`config.mk`:
```
export PLATFORM = ihp-sg13g2
export DESIGN_NAME = booth_mult_seq
export DESIGN_NICKNAME = d
export VERILOG_FILES = /design/src/rtl/booth_mult_seq.sv
export SDC_FILE = /design/constraint.sdc
export NUM_CORES = 1
export LEC_CHECK = 0
export BUFFER_PORTS_ARGS = -buffer_cell sg13g2_buf_2
export CAP_MARGIN = 20
export CORE_MARGIN = 20
export CORE_UTILIZATION = 37
export DETAILED_ROUTE_END_ITERATION = 6
export GPL_TIMING_DRIVEN = 1
export PLACE_DENSITY = 0.53
export SLEW_MARGIN = 20
export SYNTH_ARGS = -nofsm -noshare
export SYNTH_HDL_FRONTEND = slang
export SYNTH_SLANG_ARGS = --single-unit
```
`constraint.sdc`:
```
create_clock -name clk -period 4.9 [get_ports clk]
set_input_delay 0.49 -clock clk [delete_from_list [all_inputs] [get_ports clk]]
set_output_delay 0.49 -clock clk [all_outputs]
set_load 0.02 [all_outputs]
```
`src/rtl/booth_mult_seq.sv`:
```
// Sequential radix-2 Booth multiplier: one add/sub + arithmetic shift per clock, start/done handshake.
// Define BOOTH_UNSIGNED_EN to add the tc port (tc=1 signed, tc=0 unsigned operands).
module booth_mult_seq #(
    parameter int WIDTH = 32
) (
    input  logic                 clk,
    input  logic                 rst_n,
    input  logic                 start,
`ifdef BOOTH_UNSIGNED_EN
    input  logic                 tc,
`endif
    input  logic [WIDTH-1:0]     multiplicand,
    input  logic [WIDTH-1:0]     multiplier,
    output logic                 busy,
    output logic                 done,
    output logic [2*WIDTH-1:0]   product
);

`ifdef BOOTH_UNSIGNED_EN
    // One extra operand bit lets unsigned operands be treated as positive signed numbers.
    localparam int EW = WIDTH + 1;
`else
    localparam int EW = WIDTH;
`endif
    localparam int AW = EW + 1;
    localparam int CW = $clog2(EW + 1);

    typedef enum logic [1:0] {IDLE, RUN, DONE} state_t;

    state_t         state, state_nxt;
    logic [AW-1:0]  a, m;
    logic [EW-1:0]  q;
    logic           q_m1;
    logic [CW-1:0]  cnt;

    logic [EW-1:0]  q_load;
    logic [AW-1:0]  m_load;
    logic [AW-1:0]  addend, sum, a_sh;
    logic [EW-1:0]  q_sh;
    logic           cin;
    logic           accept, last_step;

`ifdef BOOTH_UNSIGNED_EN
    logic ext_q, ext_m;
    assign ext_q  = tc & multiplier[WIDTH-1];
    assign ext_m  = tc & multiplicand[WIDTH-1];
    assign q_load = {ext_q, multiplier};
    assign m_load = {{2{ext_m}}, multiplicand};
`else
    assign q_load = multiplier;
    assign m_load = {multiplicand[WIDTH-1], multiplicand};
`endif

    assign accept    = start && (state == IDLE || state == DONE);
    assign last_step = (cnt == CW'(1));

    // Booth recode of {Q[0], q_m1}: subtract is A + ~M + 1.
    always_comb begin
        // NOTE: every always_comb output gets a default first so no path leaves it unassigned (no latch).
        addend = '0;
        cin    = 1'b0;
        case ({q[0], q_m1})
            2'b01:   addend = m;
            2'b10: begin
                addend = ~m;
                cin    = 1'b1;
            end
            default: ;
        endcase
        sum  = a + addend + {{(AW-1){1'b0}}, cin};
        a_sh = {sum[AW-1], sum[AW-1:1]};
        q_sh = {sum[0], q[EW-1:1]};
    end

    always_comb begin
        state_nxt = state;
        busy      = 1'b0;
        done      = 1'b0;
        case (state)
            IDLE: if (start) state_nxt = RUN;
            RUN: begin
                busy = 1'b1;
                if (last_step) state_nxt = DONE;
            end
            DONE: begin
                done      = 1'b1;
                state_nxt = start ? RUN : IDLE;
            end
            default: state_nxt = IDLE;
        endcase
    end

    always_ff @(posedge clk or negedge rst_n) begin
        // NOTE: sequential state uses non-blocking (<=) so all registers update from pre-edge values.
        if (!rst_n) state <= IDLE;
        else        state <= state_nxt;
    end

    always_ff @(posedge clk or negedge rst_n) begin
        if (!rst_n) begin
            a       <= '0;
            q       <= '0;
            q_m1    <= 1'b0;
            m       <= '0;
            cnt     <= '0;
            product <= '0;
        end else if (accept) begin
            a    <= '0;
            q    <= q_load;
            q_m1 <= 1'b0;
            m    <= m_load;
            cnt  <= CW'(EW);
        end else if (state == RUN) begin
            a    <= a_sh;
            q    <= q_sh;
            q_m1 <= q[0];
            cnt  <= cnt - CW'(1);
            if (last_step) product <= {a_sh[2*WIDTH-EW-1:0], q_sh};
        end
    end

endmodule
```
==> flow_summary_export.csv, run 1 <==
group,metric,value,unit
run_status,outcome,"complete, but fails checks",
run_status,violations,"max-fanout violations",
clocking,cts_root_buffer,"buf_8",
job,maxCapViolations,0,
critical_path,cp.arrival,3.34,ns
clocking,insertion_delay,0.39,ns
logic_synthesis,yosysWarnings,1,
clocking,postCtsSetupRepairBufs,0,
critical_path,cp_max_fo,8,
logic_synthesis,netlist_area,19300,um^2
critical_path,worstSetupPathType,"flop to flop",
logic_synthesis,ys.flop_type,"dfrbpq_1",
detailed_routing,routed_via_density,6.41,
pwr,powerDensity,371,nW/um^2
clocking,cts_tree,"done",
sta,min_period_over_period,0.634,
clocking,clk_pin_slew,0.03,ns
detailed_routing,drc,0,
logic_synthesis,yosysTopAreaCell,"dfrbpq_1",
sta,setup_viol,0,
detailed_routing,avgRoutedWirePerCell,28.7,um
clocking,max-clock-path-buffers,3,
clocking,cts_buffers,49,
sta,period_minus_slack,3.11,ns
logic_synthesis,avgSynthCellArea,14.6,um^2
floorplanning,n_tap_cell,0,
final_layout,final_cell_area,22100,um^2
sta,rsz0062_at_grt,"false",
place,routabilityCongestion,0.559,
clocking,clock-sinks,169,
floorplanning,dieArea,72000,um^2
logic_synthesis,ys_seq_area_frac,0.429,
sta,relSlewSlack,0.796,
worst_hold_path,hold_class,"input port to flop",
floorplanning,coreArea,50800,um^2
sta,final.setup.tns,0,ns
sta,drv_fanout,1,
place,place_area,20500,um^2
logic_synthesis,synthCells,1323,
logic_synthesis,ys_ff_latch,169,
sta,drv_slew,0,
sta,tightest_slew,0.512,ns
logic_synthesis,netlist_top_cells_area,"dfrbpq_1, o21ai_1, nand2_1, mux2_1, a21oi_1",
detailed_routing,vias,9838,
place,post-dp-hpwl,34.3,mm
global_route,gr-max-usage-layer,"Metal2",
sta,clock_skew,0.0248,ns
sta,max_freq,322,MHz
detailed_routing,firstDrtPassIters,4,
floorplanning,ios,133,
clocking,post_cts_resized,0,
critical_path,end_kind,"flop",
global_route,antenna_found_initial,0,
final_layout,final_layout_size_suffix_gt1_frac,0.124,
place,numPortBuffers,132,
sta,hold_viol,0,
global_route,gr-usage-metal3,0.144,
floorplanning,num_rows,59,
global_route,grt_use_metal2,0.176,
floorplanning,dieHeight,268,um
floorplanning,die_x,268,um
global_route,grt_use_metal4,0.00149,
logic_synthesis,yosys.area.top_type_share,0.429,
logic_synthesis,synth.most_common_cell,"nand2_1",
logic_synthesis,syn_nets,1390,
detailed_routing,detail-route-antenna-nets,0,
critical_path,worstSetupStartpointType,"flop",
final_layout,area_growth_syn_to_layout,14.3,%
detailed_routing,drt_iter0_markers,502,
global_route,grt_pass1_wl,68.0,mm
global_route,grt_max_degree,17,
final_layout,fin_nets,1595,
pwr,peakVddDrop,7.20,mV
logic_synthesis,yosysUniqueCellTypes,36,
floorplanning,start_util,0.380,
global_route,grt_pass1_vias,10100,
global_route,grt.overflow.total,0,
clocking,postCtsHoldBufs,0,
critical_path,worst_ep_required_time,5.13,ns
clocking,htree_levels,5,
detailed_routing,wirelength,44.1,mm
pwr,p_leak,1910,nW
global_route,grt_usage,0.0798,
logic_synthesis,synth_commonest_cells,"nand2_1, o21ai_1, dfrbpq_1, buf_1",
final_layout,antenna_cells,0,
[power breakdown]
| part | switching [mW] | internal, mW |
|---|---|---|
| Clock | 0.478 | 0.975 |
| Combinational | 2.10 | 1.39 |
| Sequential | 0.407 | 2.84 |
| Total | 2.99 | 5.20 |
[cell families after synthesis]
logic type | Yosys count | synth area share
buffers and inverters | 170 | 0.0672
flip-flops | 169 | 0.429
AO/OA/AOI/OAI | 372 | 0.191
XOR/XNOR | 66 | 0.0496
AND/OR/NAND/NOR | 489 | 0.210
multiplexers | 57 | 0.0536
[registers in the layout, indices dropped and copies added (netlist names)]
signal	cells
product	64
state	2
q	32
m	32
q_m1	1
cnt	6
a	32
[placed cells by master (no fill, tap or decap), drive strengths merged]
cell,netlist,final
a21o,24,24
a21oi,86,86
a221oi,18,18
a22oi,66,66
and2,22,22
and3,2,2
and4,1,1
buf,123,326
dfrbpq,169,169
inv,47,56
mux2,57,57
nand2,202,202
nand2b,31,31
nand3,26,26
nand3b,2,2
nand4,3,3
nor2,86,86
nor2b,37,37
nor3,38,38
nor4,19,19
o21ai,178,178
or2,14,14
or3,4,4
or4,2,2
xnor2,48,48
xor2,18,18
[metrics by stage]
stage	worst slack [ns]	std cells	utilization	hold slack, ns	power (mW)
4_1_cts	1.79	1535	0.434	0.239	8.22
6_report	1.79	1535	0.434	0.273	8.19
5_1_grt	1.39	1535	0.434	0.201	8.76
3_5_place_dp	1.82	1477	0.403	0.275	6.74
2_1_floorplan	2.97	1323	-	0.277	5.78
3_3_place_gp	1.96	1477	0.403	0.274	6.73
[worst max-delay path, stage by stage, from the launching register on]
cell      delay, ns
dfrbpq_1       0.25
buf_1          0.17
buf_1          0.21
buf_1          0.18
inv_1          0.18
nor4_1         0.22
nor4_2         0.10
nor4_1         0.20
or4_1          0.22
a221oi_1       0.15
o21ai_1        0.46
a21oi_1        0.18
or3_1          0.21
xor2_1         0.13
o21ai_1        0.11
[per-layer routing]
layer / vias up / wire (um)
Metal5: - / 0
Metal4: 0 / 1420
Metal3: 211 / 21900
Metal2: 4548 / 20800
Metal1: 5079 / -
[final timing paths]
check,slack [ns],depth (start not counted),start,end
max,1.79,14,q_m1$_DFFE_PN0P_,product[61]$_DFFE_PN0P_
min,0.27,3,multiplicand[3],m[3]$_DFFE_PN0P_
max reg2reg,1.79,14,q_m1$_DFFE_PN0P_,product[61]$_DFFE_PN0P_
min reg2reg,0.28,2,product[51]$_DFFE_PN0P_,product[51]$_DFFE_PN0P_
max in group asynchronous,3.35,6,rst_n,product[59]$_DFFE_PN0P_
min in group asynchronous,0.35,1,rst_n,m[29]$_DFFE_PN0P_
[final cells by class]
cell class,count,area (um^2)
clock buffer,49,1500
inverter,47,258
multi-input combinational,984,9730
sequential,169,8280
timing repair buffer,277,2250
fill,3171,28800
clock inverter,9,49.0
(Power assumes the default switching activity.)
==> run 2: changes to the inputs <==
- clock period: 4.9 -> 3.1 ns (I/O delays scaled with it)
==> run 2 against run 1 <==
Against the previous run: cell area grew 0.25%; the flow still finishes with violations (max-fanout violations); combinational power rose by 58%; clock skew shrank 0.015 ns; hold slack got worse by 0.18 ns; routed wire length shrank 0.90%; register-to-register slack worse by 1.3 ns; flip-flop and latch count stayed put; global-route usage decreased by 0.061 points; count of clock-buffer cells in the layout unchanged; largest power group unchanged.
==> flow_summary_export.csv, run 2 (synthesis gave the netlist of run 1 again) <==
group,metric,value,unit
sta,max_freq,378,MHz
worst_hold_path,hold_class,"input port to flop",
clocking,clock-sinks,169,
clocking,insertion_delay,0.38,ns
pwr,power,13.0,mW
run_status,outcome,"complete, but fails checks",
detailed_routing,drt_iter0_markers,490,
floorplanning,start_util,0.380,
critical_path,cp.arrival,2.88,ns
sta,final.setup.tns,0,ns
floorplanning,dieArea,72000,um^2
place,post-dp-hpwl,34.0,mm
global_route,grt_pass1_vias,10200,
floorplanning,dieHeight,268,um
sta,clock_skew,0.00934,ns
clocking,postCtsHoldBufs,0,
detailed_routing,avgRoutedWirePerCell,28.4,um
final_layout,fin_nets,1601,
floorplanning,n_tap_cell,0,
critical_path,cp_max_fo,8,
sta,rsz0062_at_grt,"false",
clocking,htree_levels,5,
sta,min_period_over_period,0.854,
global_route,antenna_found_initial,0,
final_layout,area_growth_syn_to_layout,14.6,%
floorplanning,die_x,268,um
detailed_routing,routed_via_density,6.38,
floorplanning,num_rows,59,
detailed_routing,wl_metal3,21.8,mm
pwr,p_leak,1910,nW
place,numPortBuffers,132,
sta,hold_viol,0,
sta,period_minus_slack,2.65,ns
clocking,cts_buffers,49,
clocking,post_cts_resized,0,
detailed_routing,firstDrtPassIters,4,
critical_path,worst_ep_required_time,3.34,ns
final_layout,largest_register,"product",
run_status,violations,"max-fanout violations",
detailed_routing,vias,9829,
sta,whs,0.0935,ns
place,place_area,20600,um^2
global_route,grt.overflow.total,0,
detailed_routing,drc,0,
final_layout,num-fill-cells,3158,
sta,drv_fanout,1,
critical_path,worstSetupStartpointType,"flop",
sta,setup_viol,0,
detailed_routing,detail-route-antenna-nets,0,
final_layout,largest_register_ff_count,64,
detailed_routing,wirelength,43.7,mm
place,routabilityCongestion,0.556,
critical_path,worstSetupPathType,"flop to flop",
final_layout,antenna_cells,0,
final_layout,final_cell_area,22100,um^2
pwr,powerDensity,586,nW/um^2
final_layout,final_layout_size_suffix_gt1_frac,0.127,
critical_path,end_kind,"flop",
critical_path,regToRegSetupSlack,0.45,ns
detailed_routing,dr_wl_metal4,1.06,mm
clocking,clk_pin_slew,0.03,ns
final_layout,final_common_cell,"nand2_1",
global_route,grt_pass1_wl,67.9,mm
clocking,cts_root_buffer,"buf_8",
final_layout,final_cell_mix,"nand2_1, o21ai_1, dfrbpq_1",
clocking,max-clock-path-buffers,3,
detailed_routing,wl_metal2,20.8,mm
final_layout,final_util,0.435,
job,maxCapViolations,0,
sta,drv_slew,0,
pwr,peakVddDrop,9.77,mV
clocking,postCtsSetupRepairBufs,0,
global_route,grt_max_degree,17,
sta,relSlewSlack,0.858,
floorplanning,ios,133,
sta,tightest_slew,0.356,ns
floorplanning,coreArea,50800,um^2
global_route,grt_usage,0.0792,
clocking,cts_tree,"done",
==> run 2: power by group <==
group,internal [mW],switching (mW)
logic,2.22,3.31
clock network,1.54,0.769
registers,4.48,0.645
==> run 2: stage by stage <==
| step | std cells | worst slack (ns) |
|---|---|---|
| 2_1_floorplan | 1323 | 1.17 |
| 3_3_place_gp | 1483 | 0.548 |
| 3_5_place_dp | 1483 | 0.470 |
| 4_1_cts | 1541 | 0.457 |
| 5_1_grt | 1541 | 0.235 |
| 6_report | 1541 | 0.452 |
==> run 2: path summary, 6_finish.rpt <==
| path | startpoint | end | depth (start not counted) |
|---|---|---|---|
| hold / removal | multiplicand[3] | m[3]$_DFFE_PN0P_ | 3 |
| min in group asynchronous | rst_n | q[19]$_DFFE_PN0P_ | 1 |
| max in group asynchronous | rst_n | m[16]$_DFFE_PN0P_ | 5 |
| hold reg to reg | product[41]$_DFFE_PN0P_ | product[41]$_DFFE_PN0P_ | 2 |
| setup reg to reg | q_m1$_DFFE_PN0P_ | a[29]$_DFFE_PN0P_ | 13 |
| setup / recovery | q_m1$_DFFE_PN0P_ | a[29]$_DFFE_PN0P_ | 13 |
==> run 2: final cells by class <==
cell class                      count  area [um^2]  share of cell area
Clock inverter                      9         49.0             0.00221
Inverter                           47          258              0.0116
Timing Repair Buffer              283         2300               0.104
Clock buffer                       49         1500              0.0680
Sequential cell                   169         8280               0.374
Multi-Input combinational cell    984         9730               0.440
==> run 2: worst max-delay path, cell delays in order (launching register included) <==
cell and delay, ns:
dfrbpq_1 0.27, buf_2 0.17, nor2b_1 0.13, buf_1 0.18, a21oi_2 0.13, nor4_1 0.27, or4_1 0.22, a221oi_1 0.17
o21ai_1 0.29, buf_1 0.16, a21oi_1 0.10, or3_1 0.19, xor2_1 0.12, o21ai_1 0.10
==> run 2: metal layers <==
metal,global-route usage,part of all wire
Metal2,0.176,0.48
Metal3,0.143,0.50
Metal4,0.000119,0.024
Metal5,0,0
